File: src/rtl/jtkicker_snd_latch_if.sv
// Main-to-sound command channel bus.
// Main CPU writes, sound CPU reads and acknowledges.
interface jtkicker_snd_latch_if #(
  parameter int DW = 8,
  parameter int AW = 2
) ();
  logic          wr_cs;
  logic [DW-1:0] din;
  logic          irq_trig;
  logic          rd_cs;
  logic [DW-1:0] dout;
  logic          empty;
  logic          full;
  logic [AW:0]   count;
  logic          irq_n;
  logic          irq_ack;
  logic          ovf;
  logic          ovf_clr;

  modport master (
    output wr_cs,
    output din,
    output irq_trig,
    output rd_cs,
    output irq_ack,
    output ovf_clr,
    input  dout,
    input  empty,
    input  full,
    input  count,
    input  irq_n,
    input  ovf
  );

  modport slave (
    input  wr_cs,
    input  din,
    input  irq_trig,
    input  rd_cs,
    input  irq_ack,
    input  ovf_clr,
    output dout,
    output empty,
    output full,
    output count,
    output irq_n,
    output ovf
  );
endinterface

File: src/rtl/jtkicker_snd_latch.sv
// Main-to-sound command FIFO with sound CPU IRQ generator.
// AW=0 behaves as the legacy single overwrite latch.
module jtkicker_snd_latch #(
  parameter int DW       = 8,
  parameter int AW       = 2,
  parameter int AUTO_IRQ = 0,
  parameter int PULSE    = 0
) (
  input logic clk,
  input logic rst_n,
  input logic cen,
  jtkicker_snd_latch_if.slave bus
);

  localparam int DEPTH = 1 << AW;
  localparam int CW    = (PULSE > 0) ? $clog2(PULSE + 1) : 1;

  localparam logic [AW:0]   FULL_C  = (AW+1)'(DEPTH);
  localparam logic [AW:0]   ONE_C   = (AW+1)'(1);
  localparam logic [CW-1:0] PC_LOAD = CW'(PULSE);
  localparam logic [CW-1:0] PC_ONE  = CW'(1);

  logic          wr_l;
  logic          rd_l;
  logic          trig_l;
  logic          push;
  logic          pop;
  logic          trig;
  logic          acc;
  logic          ovf_ev;
  logic          arm;
  logic          empty;
  logic          full;
  logic [DW-1:0] dout_r;
  logic [AW:0]   cnt;
  logic          ovf_r;
  logic          irq_r;
  logic          irq_nx;
  logic [CW-1:0] pc;
  logic [CW-1:0] pc_nx;

  assign empty = (cnt == '0);
  assign full  = (AW > 0) && (cnt == FULL_C);

  assign push = bus.wr_cs & ~wr_l;
  assign pop  = bus.rd_cs & ~rd_l & ~empty;
  assign trig = bus.irq_trig & ~trig_l;
  assign arm  = trig | ((AUTO_IRQ != 0) & acc);

  assign bus.dout  = dout_r;
  assign bus.empty = empty;
  assign bus.full  = full;
  assign bus.count = cnt;
  assign bus.ovf   = ovf_r;
  assign bus.irq_n = irq_r;

  always_ff @(posedge clk or negedge rst_n) begin
    if (!rst_n) begin
      wr_l   <= 1'b0;
      rd_l   <= 1'b0;
      trig_l <= 1'b0;
    end else begin
      wr_l   <= bus.wr_cs;
      rd_l   <= bus.rd_cs;
      trig_l <= bus.irq_trig;
    end
  end

  generate
    if (AW == 0) begin : g_latch
      // Every push overwrites; the latch itself is dout.
      assign acc    = push;
      assign ovf_ev = 1'b0;

      always_ff @(posedge clk or negedge rst_n) begin
        if (!rst_n) begin
          dout_r <= '0;
          cnt    <= '0;
        end else if (push) begin
          dout_r <= bus.din;
          cnt    <= ONE_C;
        end else if (pop) begin
          cnt    <= '0;
        end
      end
    end else begin : g_fifo
      logic [DW-1:0] mem [DEPTH];
      logic [AW-1:0] wr_ptr;
      logic [AW-1:0] rd_ptr;
      logic [AW-1:0] rd_nxt;

      assign rd_nxt = rd_ptr + 1'b1;
      assign acc    = push & (~full | pop);
      assign ovf_ev = push & full & ~pop;

      always_ff @(posedge clk or negedge rst_n) begin
        if (!rst_n) begin
          for (int i = 0; i < DEPTH; i++) mem[i] <= '0;
        end else if (acc) begin
          mem[wr_ptr] <= bus.din;
        end
      end

      always_ff @(posedge clk or negedge rst_n) begin
        if (!rst_n) begin
          wr_ptr <= '0;
          rd_ptr <= '0;
          cnt    <= '0;
          dout_r <= '0;
        end else begin
          if (acc) wr_ptr <= wr_ptr + 1'b1;
          if (pop) rd_ptr <= rd_nxt;
          unique case ({acc, pop})
            2'b10:   cnt <= cnt + ONE_C;
            2'b01:   cnt <= cnt - ONE_C;
            default: ;
          endcase
          // Head after a pop comes from memory, or from din
          // when the only remaining entry is the one arriving now.
          if (pop) begin
            if (cnt > ONE_C) dout_r <= mem[rd_nxt];
            else if (acc)    dout_r <= bus.din;
          end else if (acc && empty) begin
            dout_r <= bus.din;
          end
        end
      end
    end
  endgenerate

  always_ff @(posedge clk or negedge rst_n) begin
    if (!rst_n)           ovf_r <= 1'b0;
    else if (ovf_ev)      ovf_r <= 1'b1;
    else if (bus.ovf_clr) ovf_r <= 1'b0;
  end

  always_comb begin
    irq_nx = irq_r;
    pc_nx  = pc;
    if (arm) begin
      irq_nx = 1'b0;
      pc_nx  = PC_LOAD;
    end else if (bus.irq_ack) begin
      irq_nx = 1'b1;
    end else if (PULSE > 0 && !irq_r && cen) begin
      if (pc != '0)     pc_nx  = pc - PC_ONE;
      if (pc <= PC_ONE) irq_nx = 1'b1;
    end
  end

  always_ff @(posedge clk or negedge rst_n) begin
    if (!rst_n) begin
      irq_r <= 1'b1;
      pc    <= '0;
    end else begin
      irq_r <= irq_nx;
      pc    <= pc_nx;
    end
  end

endmodule

File: src/flat_wrapper.sv
// flat-port wrapper written by rule: the top's interface ports become plain ports
module jtkicker_snd_latch_flat 
#(
  parameter int DW       = 8,
  parameter int AW       = 2,
  parameter int AUTO_IRQ = 0,
  parameter int PULSE    = 0
)
  (clk, rst_n, cen, bus_wr_cs, bus_din, bus_irq_trig, bus_rd_cs, bus_irq_ack, bus_ovf_clr, bus_dout, bus_empty, bus_full, bus_count, bus_irq_n, bus_ovf);
  jtkicker_snd_latch_if #(.DW(DW), .AW(AW)) bus_i ();
  input logic clk;
  input logic rst_n;
  input logic cen;
  input wire logic [$bits(bus_i.wr_cs)-1:0] bus_wr_cs;
  input wire logic [$bits(bus_i.din)-1:0] bus_din;
  input wire logic [$bits(bus_i.irq_trig)-1:0] bus_irq_trig;
  input wire logic [$bits(bus_i.rd_cs)-1:0] bus_rd_cs;
  input wire logic [$bits(bus_i.irq_ack)-1:0] bus_irq_ack;
  input wire logic [$bits(bus_i.ovf_clr)-1:0] bus_ovf_clr;
  output wire logic [$bits(bus_i.dout)-1:0] bus_dout;
  output wire logic [$bits(bus_i.empty)-1:0] bus_empty;
  output wire logic [$bits(bus_i.full)-1:0] bus_full;
  output wire logic [$bits(bus_i.count)-1:0] bus_count;
  output wire logic [$bits(bus_i.irq_n)-1:0] bus_irq_n;
  output wire logic [$bits(bus_i.ovf)-1:0] bus_ovf;
  assign bus_i.wr_cs = bus_wr_cs;
  assign bus_i.din = bus_din;
  assign bus_i.irq_trig = bus_irq_trig;
  assign bus_i.rd_cs = bus_rd_cs;
  assign bus_i.irq_ack = bus_irq_ack;
  assign bus_i.ovf_clr = bus_ovf_clr;
  assign bus_dout = bus_i.dout;
  assign bus_empty = bus_i.empty;
  assign bus_full = bus_i.full;
  assign bus_count = bus_i.count;
  assign bus_irq_n = bus_i.irq_n;
  assign bus_ovf = bus_i.ovf;
  jtkicker_snd_latch #(.DW(DW), .AW(AW), .AUTO_IRQ(AUTO_IRQ), .PULSE(PULSE)) u_core (.clk(clk), .rst_n(rst_n), .cen(cen), .bus(bus_i));
endmodule
File: config.mk
export PLATFORM = ihp-sg13g2
export DESIGN_NAME = jtkicker_snd_latch_flat
export DESIGN_NICKNAME = d
export VERILOG_FILES = /design/src/rtl/jtkicker_snd_latch_if.sv /design/src/rtl/jtkicker_snd_latch.sv /design/src/flat_wrapper.sv
export SDC_FILE = /design/constraint.sdc
export NUM_CORES = 1
export LEC_CHECK = 0
export ABC_CLOCK_PERIOD_IN_PS = 3400
export BUFFER_PORTS_ARGS = -buffer_cell sg13g2_buf_1
export CORE_ASPECT_RATIO = 0.5
export CORE_MARGIN = 20
export CORE_UTILIZATION = 45
export DETAILED_ROUTE_END_ITERATION = 8
export GPL_TIMING_DRIVEN = 0
export PLACE_DENSITY = 0.72
export SETUP_SLACK_MARGIN = 0.3
export SYNTH_ARGS = -nofsm -noshare
export SYNTH_HDL_FRONTEND = slang
export SYNTH_SLANG_ARGS = --single-unit
export TNS_END_PERCENT = 30
File: constraint.sdc
create_clock -name clk -period 3.4 [get_ports clk]
set_clock_uncertainty 0.05 [all_clocks]
set_input_delay 0.68 -clock clk [delete_from_list [all_inputs] [get_ports clk]]
set_output_delay 0.68 -clock clk [all_outputs]
set_load 0.02 [all_outputs]
==> key figures, run 1 <==
Status
  – Status: complete, no violations

Timing
  – Hold Slack: 0.252 ns
  – Setup TNS: 0 ns
  – Final Hold Fails: 0
  – RSZ-0062 raised after global routing: no
  – Final Max Slew Viols: 0
  – # setup viols final: 0
  – Worst slew margin: 0.745
  – Max-fanout violation count: 0
  – Peak Freq: 552 MHz
  – Slew @ Worst Pin: 0.640 ns
  – Final period util: 0.533
  – Crit path time final: 1.81 ns

Routing
  – Routed vias: 1406
  – First-pass DRT Iterations: 4
  – 1st-iter DRT viols: 32
  – DRT Wirelength: 6750 um
  – Routed wire per std cell: 31.3 um
  – Remaining DRCs: 0
  – Via/cell ratio: 6.51
  – Routed Antenna Nets: 0

Final layout
  – Filler Cell Count: 458
  – Footprint of the multi-input gates: 1680 um^2
  – Nets: 230
  – Design Area, Final: 4760 um^2
  – Share of cells above drive strength 1: 0.0926
  – Non-Filler Instances: 216
  – Reg area: 2550 um^2
  – Most common cell after layout, fill and taps aside: dfrbpq_1
  – Most frequent cells in the layout: 52 x dfrbpq_1, 50 x mux2_1, 42 x buf_1
  – Inserted Diodes: 0
  – Area grow syn2layout: 10.4%

Die
  – Core area: 8880 um^2
  – Initial Utilization: 0.485
  – Site Rows: 17
  – Die H: 109 um
  – I/O pins: 31
  – Die ar.: 19500 um^2
  – Die Wd: 178 um
  – Well tap count: 0

Power
  – PwrDens: 440 nW/um^2
  – Pwr Total: 2.09 mW
  – Lkg Pwr: 287 nW
  – Worst VDD drop: 0.00187 V

Clock network
  – Clk sinks: 52
  – Post-CTS Setup Bufs: 0
  – Hold Buf Count CTS: 0
  – CTS tree: built
  – Post-CTS Resized: 0
  – Worst-path clk slew: 0.05 ns
  – CTS Buf Count: 9
  – Worst skew pair latency: 0.23 ns
  – H-tree Lvls: 3
  – Root Driver: buf_4
  – Maximum clock path buffer count: 2

Hold path
  – Hold path depth: 2
  – Hold path start: u_core.bus.ovf
  – Hold crit path type: register to register
  – Min-Delay Endpoint: u_core.bus.ovf

Yosys
  – Area of the mapped netlist: 4310 um^2
  – Post-Syn Instances: 162
  – Syn_nets: 178
  – Synth Area per Inst: 26.6 um^2
  – Yosys reg bits: 52
  – Sequential element share of the synthesized area: 0.591
  – YS warnings: 1
  – Yosys cell types: 24

Global routing
  – Largest net degree at the start of global routing: 9
  – Total global-route track usage: 0.0492
  – Number of global-route vias before repair: 1579
  – First-pass GRT wire length: 10700 um
  – Initial antenna violation count: 0
  – Overflow after GRT: 0

Setup path
  – Worst R2R Start: u_core.wr_l
  – Worst setup EP type: register
  – Crit path launch type: input port
  – R2R cell count: 5
  – Critical R2R Capture: u_core.g_fifo.mem[12]
  – Reg2Reg Setup Slack: 1.89 ns
  – WP data required: 3.47 ns
  – Arrival time worst endpoint: 1.88 ns
  – Setup Crit Path Kind: input port to register
  – Largest fanout on the critical path: 8

Placement
  – Instance area at placement: 4610 um^2
  – Placed insts: 203
  – Placer Congestion: 0.469
  – DP HPWL: 4840 um
  – PortBufs: 29

Job
  – Max cap viols: 0
==> area by class of cell <==
| cell class | instances | area share |
|---|---|---|
| flip-flops and latches | 52 | 0.535 |
| repair buffers | 41 | 0.0625 |
| clock buffers | 9 | 0.0274 |
| inverters | 7 | 0.00800 |
| multi-input cells | 99 | 0.352 |
| clock inverters | 4 | 0.00457 |
| plain buffers | 4 | 0.0103 |
==> sequential cells by signal (all words and copies together) (netlist names) <==
signal,count
u_core.bus.count,3
u_core.bus.dout,8
u_core.bus.irq_n,1
u_core.bus.ovf,1
u_core.g_fifo.mem,32
u_core.g_fifo.rd_ptr,2
u_core.g_fifo.wr_ptr,2
u_core.rd_l,1
u_core.trig_l,1
u_core.wr_l,1
==> stage by stage <==
| step | setup slack [ns] | util |
|---|---|---|
| floorplan | 1.81 | - |
| global placement | 1.20 | 0.509 |
| detailed placement | 1.32 | 0.519 |
| CTS | 1.59 | 0.536 |
| global route | 1.53 | 0.536 |
| finish | 1.59 | 0.536 |
==> Yosys cell counts <==
library cell	n	area (um^2)
buf_1	1	7.26
nor3_2	1	16.3
nor2b_2	1	12.7
nor2b_1	1	9.07
xnor2_1	4	58.1
a21oi_1	1	9.07
a221oi_1	2	29.0
inv_1	7	38.1
nor3_1	2	18.1
nand3_1	2	18.1
dfrbpq_1	52	2550
nor2_2	1	10.9
o21ai_1	5	45.4
buf_2	2	18.1
xor2_1	1	14.5
nand2_1	3	21.8
mux4_1	8	305
mux2_1	50	907
nor2_1	5	36.3
buf_8	1	23.6
nand2b_1	6	54.4
a22oi_1	1	10.8
nor4_2	4	87.1
nand2b_2	1	14.5
==> where the power goes <==
part           internal (mW)  switching [mW]
Clock                  0.101           0.130
Combinational          0.340           0.230
Sequential              1.20          0.0949
Total                   1.64           0.455
==> routing by layer <==
metal   routed length [um]  global-route usage  vias up  share of wire
Metal5                   0                   0        -              0
Metal4                   1                   0        0        0.00015
Metal3                3150              0.0870        2           0.47
Metal2                3600               0.112      654           0.53
Metal1                   -                   -      750              -
==> critical path, stage by stage <==
cell	delay, ns
buf_1	0.08
nand2b_2	0.06
buf_8	0.08
buf_1	0.15
nor4_2	0.55
mux2_1	0.28
==> logic make-up (layout without fill, tap and decap cells) <==
| logic type | Yosys count | in the layout | share of synthesized area |
|---|---|---|---|
| flops | 52 | 52 | 0.591 |
| buf+inv | 11 | 65 | 0.0202 |
| simple gates | 27 | 27 | 0.0694 |
| compound gates | 9 | 9 | 0.0219 |
| mux | 58 | 58 | 0.281 |
| xor+xnor | 5 | 5 | 0.0168 |
==> worst max path at each step <==
stage	from	to	slack [ns]	depth (start not counted)
after floorplan	bus_rd_cs	u_core.g_fifo.mem[0]	1.81	4
after global placement	rst_n	u_core.g_fifo.mem[13]	1.20	1
after detailed placement	bus_wr_cs	u_core.g_fifo.mem[15]	1.32	6
after CTS	bus_wr_cs	u_core.g_fifo.mem[12]	1.59	6
after global routing	bus_wr_cs	u_core.g_fifo.mem[11]	1.53	6
final	bus_wr_cs	u_core.g_fifo.mem[12]	1.59	6
Power figures use the tool's default switching activity.
==> inputs of run 2 (changes only) <==
--- a/config.mk
+++ b/config.mk
@@ -5,7 +5,7 @@
 export SDC_FILE = /design/constraint.sdc
 export NUM_CORES = 1
 export LEC_CHECK = 0
-export ABC_CLOCK_PERIOD_IN_PS = 3400
+export ABC_CLOCK_PERIOD_IN_PS = 1750
 export BUFFER_PORTS_ARGS = -buffer_cell sg13g2_buf_1
 export CORE_ASPECT_RATIO = 0.5
 export CORE_MARGIN = 20
==> constraint.sdc (replaced) <==
create_clock -name clk -period 1.75 [get_ports clk]
set_clock_uncertainty 0.05 [all_clocks]
set_input_delay 0.35 -clock clk [delete_from_list [all_inputs] [get_ports clk]]
set_output_delay 0.35 -clock clk [all_outputs]
set_load 0.02 [all_outputs]
==> key figures, run 2 (synthesized netlist as in run 1, its figures left out) <==
Final layout
  – Share of cells above drive strength 1: 0.104
  – Reg area: 2550 um^2
  – Core Util, Final: 0.546
  – Footprint of the multi-input gates: 1680 um^2
  – Biggest register: u_core.g_fifo.mem
  – Inserted Diodes: 0
  – Non-Filler Instances: 222
  – Design Area, Final: 4850 um^2
  – Most frequent cells in the layout: 52 x dfrbpq_1, 50 x mux2_1, 45 x buf_1
  – Most common cell after layout, fill and taps aside: dfrbpq_1
  – Filler Cell Count: 450
  – Max reg flops: 32
  – Nets: 236
  – Area grow syn2layout: 12.4%

Global routing
  – Total global-route track usage: 0.0494
  – First-pass GRT wire length: 10700 um
  – Largest net degree at the start of global routing: 9
  – Initial antenna violation count: 0
  – Overflow after GRT: 0
  – Number of global-route vias before repair: 1602

Placement
  – Place WS: 0.000676 ns
  – Instance area at placement: 4610 um^2
  – Placed insts: 203
  – Placer Congestion: 0.469
  – DP HPWL: 4840 um
  – PortBufs: 29

Setup path
  – Arrival time worst endpoint: 1.52 ns
  – Largest fanout on the critical path: 8
  – WP data required: 1.81 ns
  – Worst setup EP type: register
  – Setup Crit Path Kind: register to register
  – Worst R2R Start: u_core.wr_l
  – Reg2Reg Setup Slack: 0.29 ns
  – R2R cell count: 5
  – Crit path launch type: register
  – Critical R2R Capture: u_core.g_fifo.mem[26]

Timing
  – Worst slew margin: 0.769
  – Peak Freq: 685 MHz
  – RSZ-0062 raised after global routing: yes
  – # setup viols final: 0
  – Final period util: 0.834
  – Final Max Slew Viols: 0
  – Crit path time final: 1.46 ns
  – Max-fanout violation count: 0
  – Final Hold Fails: 0
  – Final Worst Setup Slack: 0.290 ns
  – Slew @ Worst Pin: 0.579 ns

Routing
  – Via/cell ratio: 6.40
  – WL Metal3: 3120 um
  – 1st-iter DRT viols: 45
  – Top sig layer: Metal4
  – Routed vias: 1420
  – DRT Wirelength: 6760 um
  – Remaining DRCs: 0
  – First-pass DRT Iterations: 4
  – Metal2 WL: 3620 um
  – Routed Antenna Nets: 0
  – Metal4 wire len: 22 um
  – Routed wire per std cell: 30.4 um

Die
  – Well tap count: 0
  – Die ar.: 19500 um^2
  – Core area: 8880 um^2
  – I/O pins: 31
  – Die H: 109 um
  – Initial Utilization: 0.485
  – Die Wd: 178 um
  – Site Rows: 17

Hold path
  – Hold crit path type: input port to register
  – Hold path depth: 1
  – Hold path start: bus_irq_trig
  – Min-Delay Endpoint: u_core.trig_l

Clock network
  – Maximum clock path buffer count: 2
  – H-tree Lvls: 3
  – CTS tree: built
  – CTS Buf Count: 9
  – Worst skew pair latency: 0.23 ns
  – Clk sinks: 52
  – Worst-path clk slew: 0.05 ns
  – Hold Buf Count CTS: 0
  – Root Driver: buf_4

Power
  – PwrDens: 843 nW/um^2
  – Pwr Total: 4.08 mW
  – Lkg Pwr: 284 nW
  – Worst VDD drop: 0.00352 V

Status
  – Status: complete, no violations

Job
  – Max cap viols: 0
-- run 2: cell type report --
| type | count | share of cell area |
|---|---|---|
| Buffer | 4 | 0.0101 |
| Clock buffer | 9 | 0.0270 |
| Clock inverter | 4 | 0.00449 |
| Inverter | 7 | 0.00786 |
| Multi-Input combinational cell | 99 | 0.346 |
| Sequential cell | 52 | 0.526 |
| Timing Repair Buffer | 47 | 0.0786 |
-- run 2: worst max path at each step --
| stage | startpoint | end | slack (ns) | depth (start not counted) |
|---|---|---|---|---|
| floorplan | bus_rd_cs | u_core.g_fifo.mem[0] | 0.49 | 4 |
| global placement | rst_n | u_core.g_fifo.mem[13] | -0.12 | 1 |
| detailed placement | bus_wr_cs | u_core.g_fifo.mem[15] | 0.0007 | 6 |
| CTS | u_core.bus.count[0] | u_core.g_fifo.mem[3] | 0.25 | 4 |
| global route | u_core.wr_l | u_core.g_fifo.mem[26] | 0.20 | 5 |
| finish | u_core.wr_l | u_core.g_fifo.mem[26] | 0.29 | 5 |
-- run 2: layer usage --
layer | global-route usage | vias to the layer above
Metal1 | - | 766
Metal2 | 0.113 | 652
Metal3 | 0.0872 | 2
Metal4 | 0 | 0
Metal5 | 0 | -
-- run 2: timing repair --
action,CTS,global route
pin swaps,2,1
resized for setup,0,0
setup endpoints to repair,32,16
setup buffers,5,1
endpoints found under the hold margin,0,0
-- run 2: metrics by stage --
| stage | hold WS, ns | setup TNS, ns |
|---|---|---|
| 3_5_place_dp | 0.239 | 0 |
| 4_1_cts | 0.150 | 0 |
| 2_1_floorplan | 0.233 | 0 |
| 3_3_place_gp | 0.231 | -5.70 |
| 6_report | 0.166 | 0 |
| 5_1_grt | 0.139 | 0 |
-- run 2: report_power, final --
part           internal (mW)  switching [mW]  total, mW
Clock                  0.196           0.248      0.445
Combinational          0.676           0.452       1.13
Sequential              2.33           0.183       2.51
-- run 2: worst max-delay path, stage by stage (launching register included) --
cell and delay [ns]:
dfrbpq_1 0.18, nand2b_2 0.11, buf_8 0.08, buf_1 0.15
nor4_2 0.51, mux2_1 0.27
==> inputs of run 3 (changes only) <==
--- a/config.mk
+++ b/config.mk
@@ -5,14 +5,15 @@
 export SDC_FILE = /design/constraint.sdc
 export NUM_CORES = 1
 export LEC_CHECK = 0
-export ABC_CLOCK_PERIOD_IN_PS = 1750
+export ABC_AREA = 1
+export ABC_CLOCK_PERIOD_IN_PS = 1250
 export BUFFER_PORTS_ARGS = -buffer_cell sg13g2_buf_1
 export CORE_ASPECT_RATIO = 0.5
 export CORE_MARGIN = 20
 export CORE_UTILIZATION = 45
 export DETAILED_ROUTE_END_ITERATION = 8
 export GPL_TIMING_DRIVEN = 0
-export PLACE_DENSITY = 0.72
+export PLACE_DENSITY = 0.75
 export SETUP_SLACK_MARGIN = 0.3
 export SYNTH_ARGS = -nofsm -noshare
 export SYNTH_HDL_FRONTEND = slang
==> constraint.sdc (replaced) <==
create_clock -name clk -period 1.25 [get_ports clk]
set_clock_uncertainty 0.05 [all_clocks]
set_input_delay 0.25 -clock clk [delete_from_list [all_inputs] [get_ports clk]]
set_output_delay 0.25 -clock clk [all_outputs]
set_load 0.02 [all_outputs]
==> key figures, run 3 <==
Power
  – PwrDens: 1160 nW/um^2
  – Lkg Pwr: 257 nW
  – Worst VDD drop: 0.0129 V

Timing
  – RSZ-0062 raised after global routing: yes
  – Final period util: 0.891
  – Final Hold Fails: 0
  – Final Worst Setup Slack: 0.136 ns
  – Peak Freq: 897 MHz
  – Max-fanout violation count: 0
  – Crit path time final: 1.11 ns
  – Slew @ Worst Pin: 0.247 ns
  – # setup viols final: 0
  – Final Max Slew Viols: 0
  – Worst slew margin: 0.902

Global routing
  – Total global-route track usage: 0.0655
  – Overflow after GRT: 0
  – First-pass GRT wire length: 14600 um
  – Number of global-route vias before repair: 2143
  – Initial antenna violation count: 0
  – Largest net degree at the start of global routing: 9

Clock network
  – CTS Buf Count: 9
  – Worst skew pair latency: 0.17 ns
  – H-tree Lvls: 3
  – Maximum clock path buffer count: 2
  – Worst-path clk slew: 0.03 ns
  – CTS tree: built
  – Clk sinks: 52
  – Hold Buf Count CTS: 0
  – Root Driver: buf_8

Final layout
  – Design Area, Final: 5560 um^2
  – Max reg flops: 32
  – Most common cell after layout, fill and taps aside: nand2_1
  – Inserted Diodes: 0
  – Biggest register: u_core.g_fifo.mem
  – Most frequent cells in the layout: 69 x nand2_1, 48 x dfrbpq_1, 47 x buf_1
  – Area grow syn2layout: 25.3%
  – Share of cells above drive strength 1: 0.227
  – Non-Filler Instances: 361
  – Nets: 375

Job
  – Max cap viols: 0

Yosys
  – Most numerous cell in the Yosys netlist: nand2_1
  – Yosys cell types: 21
  – Post-synthesis mux area share: 0
  – Yosys reg bits: 52
  – Top cell type's share of synthesized area: 0.575
  – Sequential element share of the synthesized area: 0.575
  – Syn_nets: 293
  – YS warnings: 1
  – Area share of and/or/nand/nor cells after synthesis: 0.258
  – Post-Syn Instances: 277
  – Top post-synthesis cells by area: dfrbpq_1 57%, nand2_1 13%, o21ai_1 7.4%
  – Main combinational cell family by area after synthesis: simple AND/OR/NAND/NOR gates
  – Yosys top cell by area: dfrbpq_1
  – Area of the mapped netlist: 4430 um^2
  – Post-synth top flop: dfrbpq_1
  – Synth Area per Inst: 16.0 um^2
  – Compound-Gate Fraction of Synth Area: 0.101
  – Area share of xor/xnor cells in the synthesized design: 0.0164
  – Most frequent cells after synthesis: 82 x nand2_1, 52 x dfrbpq_1, 36 x o21ai_1

Placement
  – Instance area at placement: 4770 um^2
  – DP HPWL: 6460 um
  – Placer Congestion: 0.495
  – PortBufs: 29
  – Place WS: -0.267 ns
  – Placed insts: 323

Hold path
  – Hold crit path type: input port to register
  – Hold path start: bus_irq_trig
  – Min-Delay Endpoint: u_core.trig_l
  – Hold path depth: 1

Die
  – I/O pins: 31
  – Die ar.: 19900 um^2
  – Core area: 9010 um^2
  – Initial Utilization: 0.492
  – Well tap count: 0
  – Die H: 110 um
  – Site Rows: 17
  – Die Wd: 180 um

Setup path
  – Largest fanout on the critical path: 4
  – Setup Crit Path Kind: register to register
  – CP startpoint: u_core.rd_l
  – R2R cell count: 10
  – Critical R2R Capture: u_core.g_fifo.rd_ptr[1]
  – Reg2Reg Setup Slack: 0.14 ns
  – Crit path launch type: register
  – Worst setup EP type: register
  – Arrival time worst endpoint: 1.12 ns
  – WP data required: 1.25 ns
  – Worst R2R Start: u_core.rd_l

Routing
  – Routed vias: 2168
  – 1st-iter DRT viols: 212
  – First-pass DRT Iterations: 4
  – Routed Antenna Nets: 0
  – DRT Wirelength: 9460 um
  – Via/cell ratio: 6.01
  – Routed wire per std cell: 26.2 um
  – Remaining DRCs: 0

Status
  – Status: complete, no violations
-- run 3: timing repair --
action | in CTS | in global routing
pin swaps | 6 | 21
gates resized for setup | 32 | 38
setup buffers | 18 | 7
setup endpoints to repair | 68 | 69
-- run 3: through the flow --
step / hold WS (ns) / power, mW / utilization / TNS [ns]
after global routing: 0.101 / 6.78 / 0.617 / 0
after CTS: 0.106 / 6.24 / 0.592 / 0
after detailed placement: 0.232 / 5.09 / 0.530 / -7.19
after floorplan: 0.217 / 4.55 / - / 0
final: 0.118 / 6.45 / 0.617 / 0
after global placement: 0.228 / 4.95 / 0.516 / -26.77
-- run 3: power by group --
group | switching, mW | internal [mW] | total (mW)
Clock | 0.403 | 0.540 | 0.943
Sequential | 0.293 | 3.29 | 3.58
Combinational | 1.08 | 0.849 | 1.93
-- run 3: worst max path at each step --
stage / end / slack (ns) / cells after the start
2_1_floorplan: u_core.g_fifo.mem[0] / 0.23 / 6
3_3_place_gp: u_core.bus.count[2] / -0.52 / 1
3_5_place_dp: u_core.g_fifo.mem[5] / -0.27 / 9
4_1_cts: u_core.g_fifo.mem[5] / 0.13 / 9
5_1_grt: u_core.g_fifo.mem[19] / 0.09 / 9
6_report: u_core.g_fifo.rd_ptr[1] / 0.14 / 10
-- run 3: worst max-delay path, cell delays in order (launching register included) --
cell,delay [ns]
dfrbpq_2,0.19
inv_4,0.02
nand2_2,0.07
buf_1,0.09
buf_1,0.08
inv_1,0.07
nand2_2,0.07
buf_1,0.10
buf_4,0.09
nor3_1,0.11
a21oi_1,0.05
-- run 3: layout make-up --
cell class,count,area [um^2]
fillers,452,3450
flip-flops and latches,52,2550
multi-input cells,198,1730
repair buffers,71,782
clock buffers,9,212
plain buffers,9,151
inverters,18,107
clock inverters,4,21.8
-- run 3: kinds of logic (layout without fill, tap and decap cells) --
kind of cell | Yosys count | in the layout
AO/OA/AOI/OAI | 47 | 47
XOR/XNOR | 5 | 5
AND/OR/NAND/NOR | 146 | 146
buffers and inverters | 27 | 111
flip-flops | 52 | 52
-- run 3: per-layer routing --
metal / track usage / part of all wire / vias to the layer above / wire length (um)
Metal4: 0 / 0.071 / 8 / 668
Metal2: 0.162 / 0.47 / 966 / 4410
Metal3: 0.107 / 0.45 / 91 / 4240
Metal1: - / - / 1103 / -
Metal5: 0 / 0.014 / - / 130
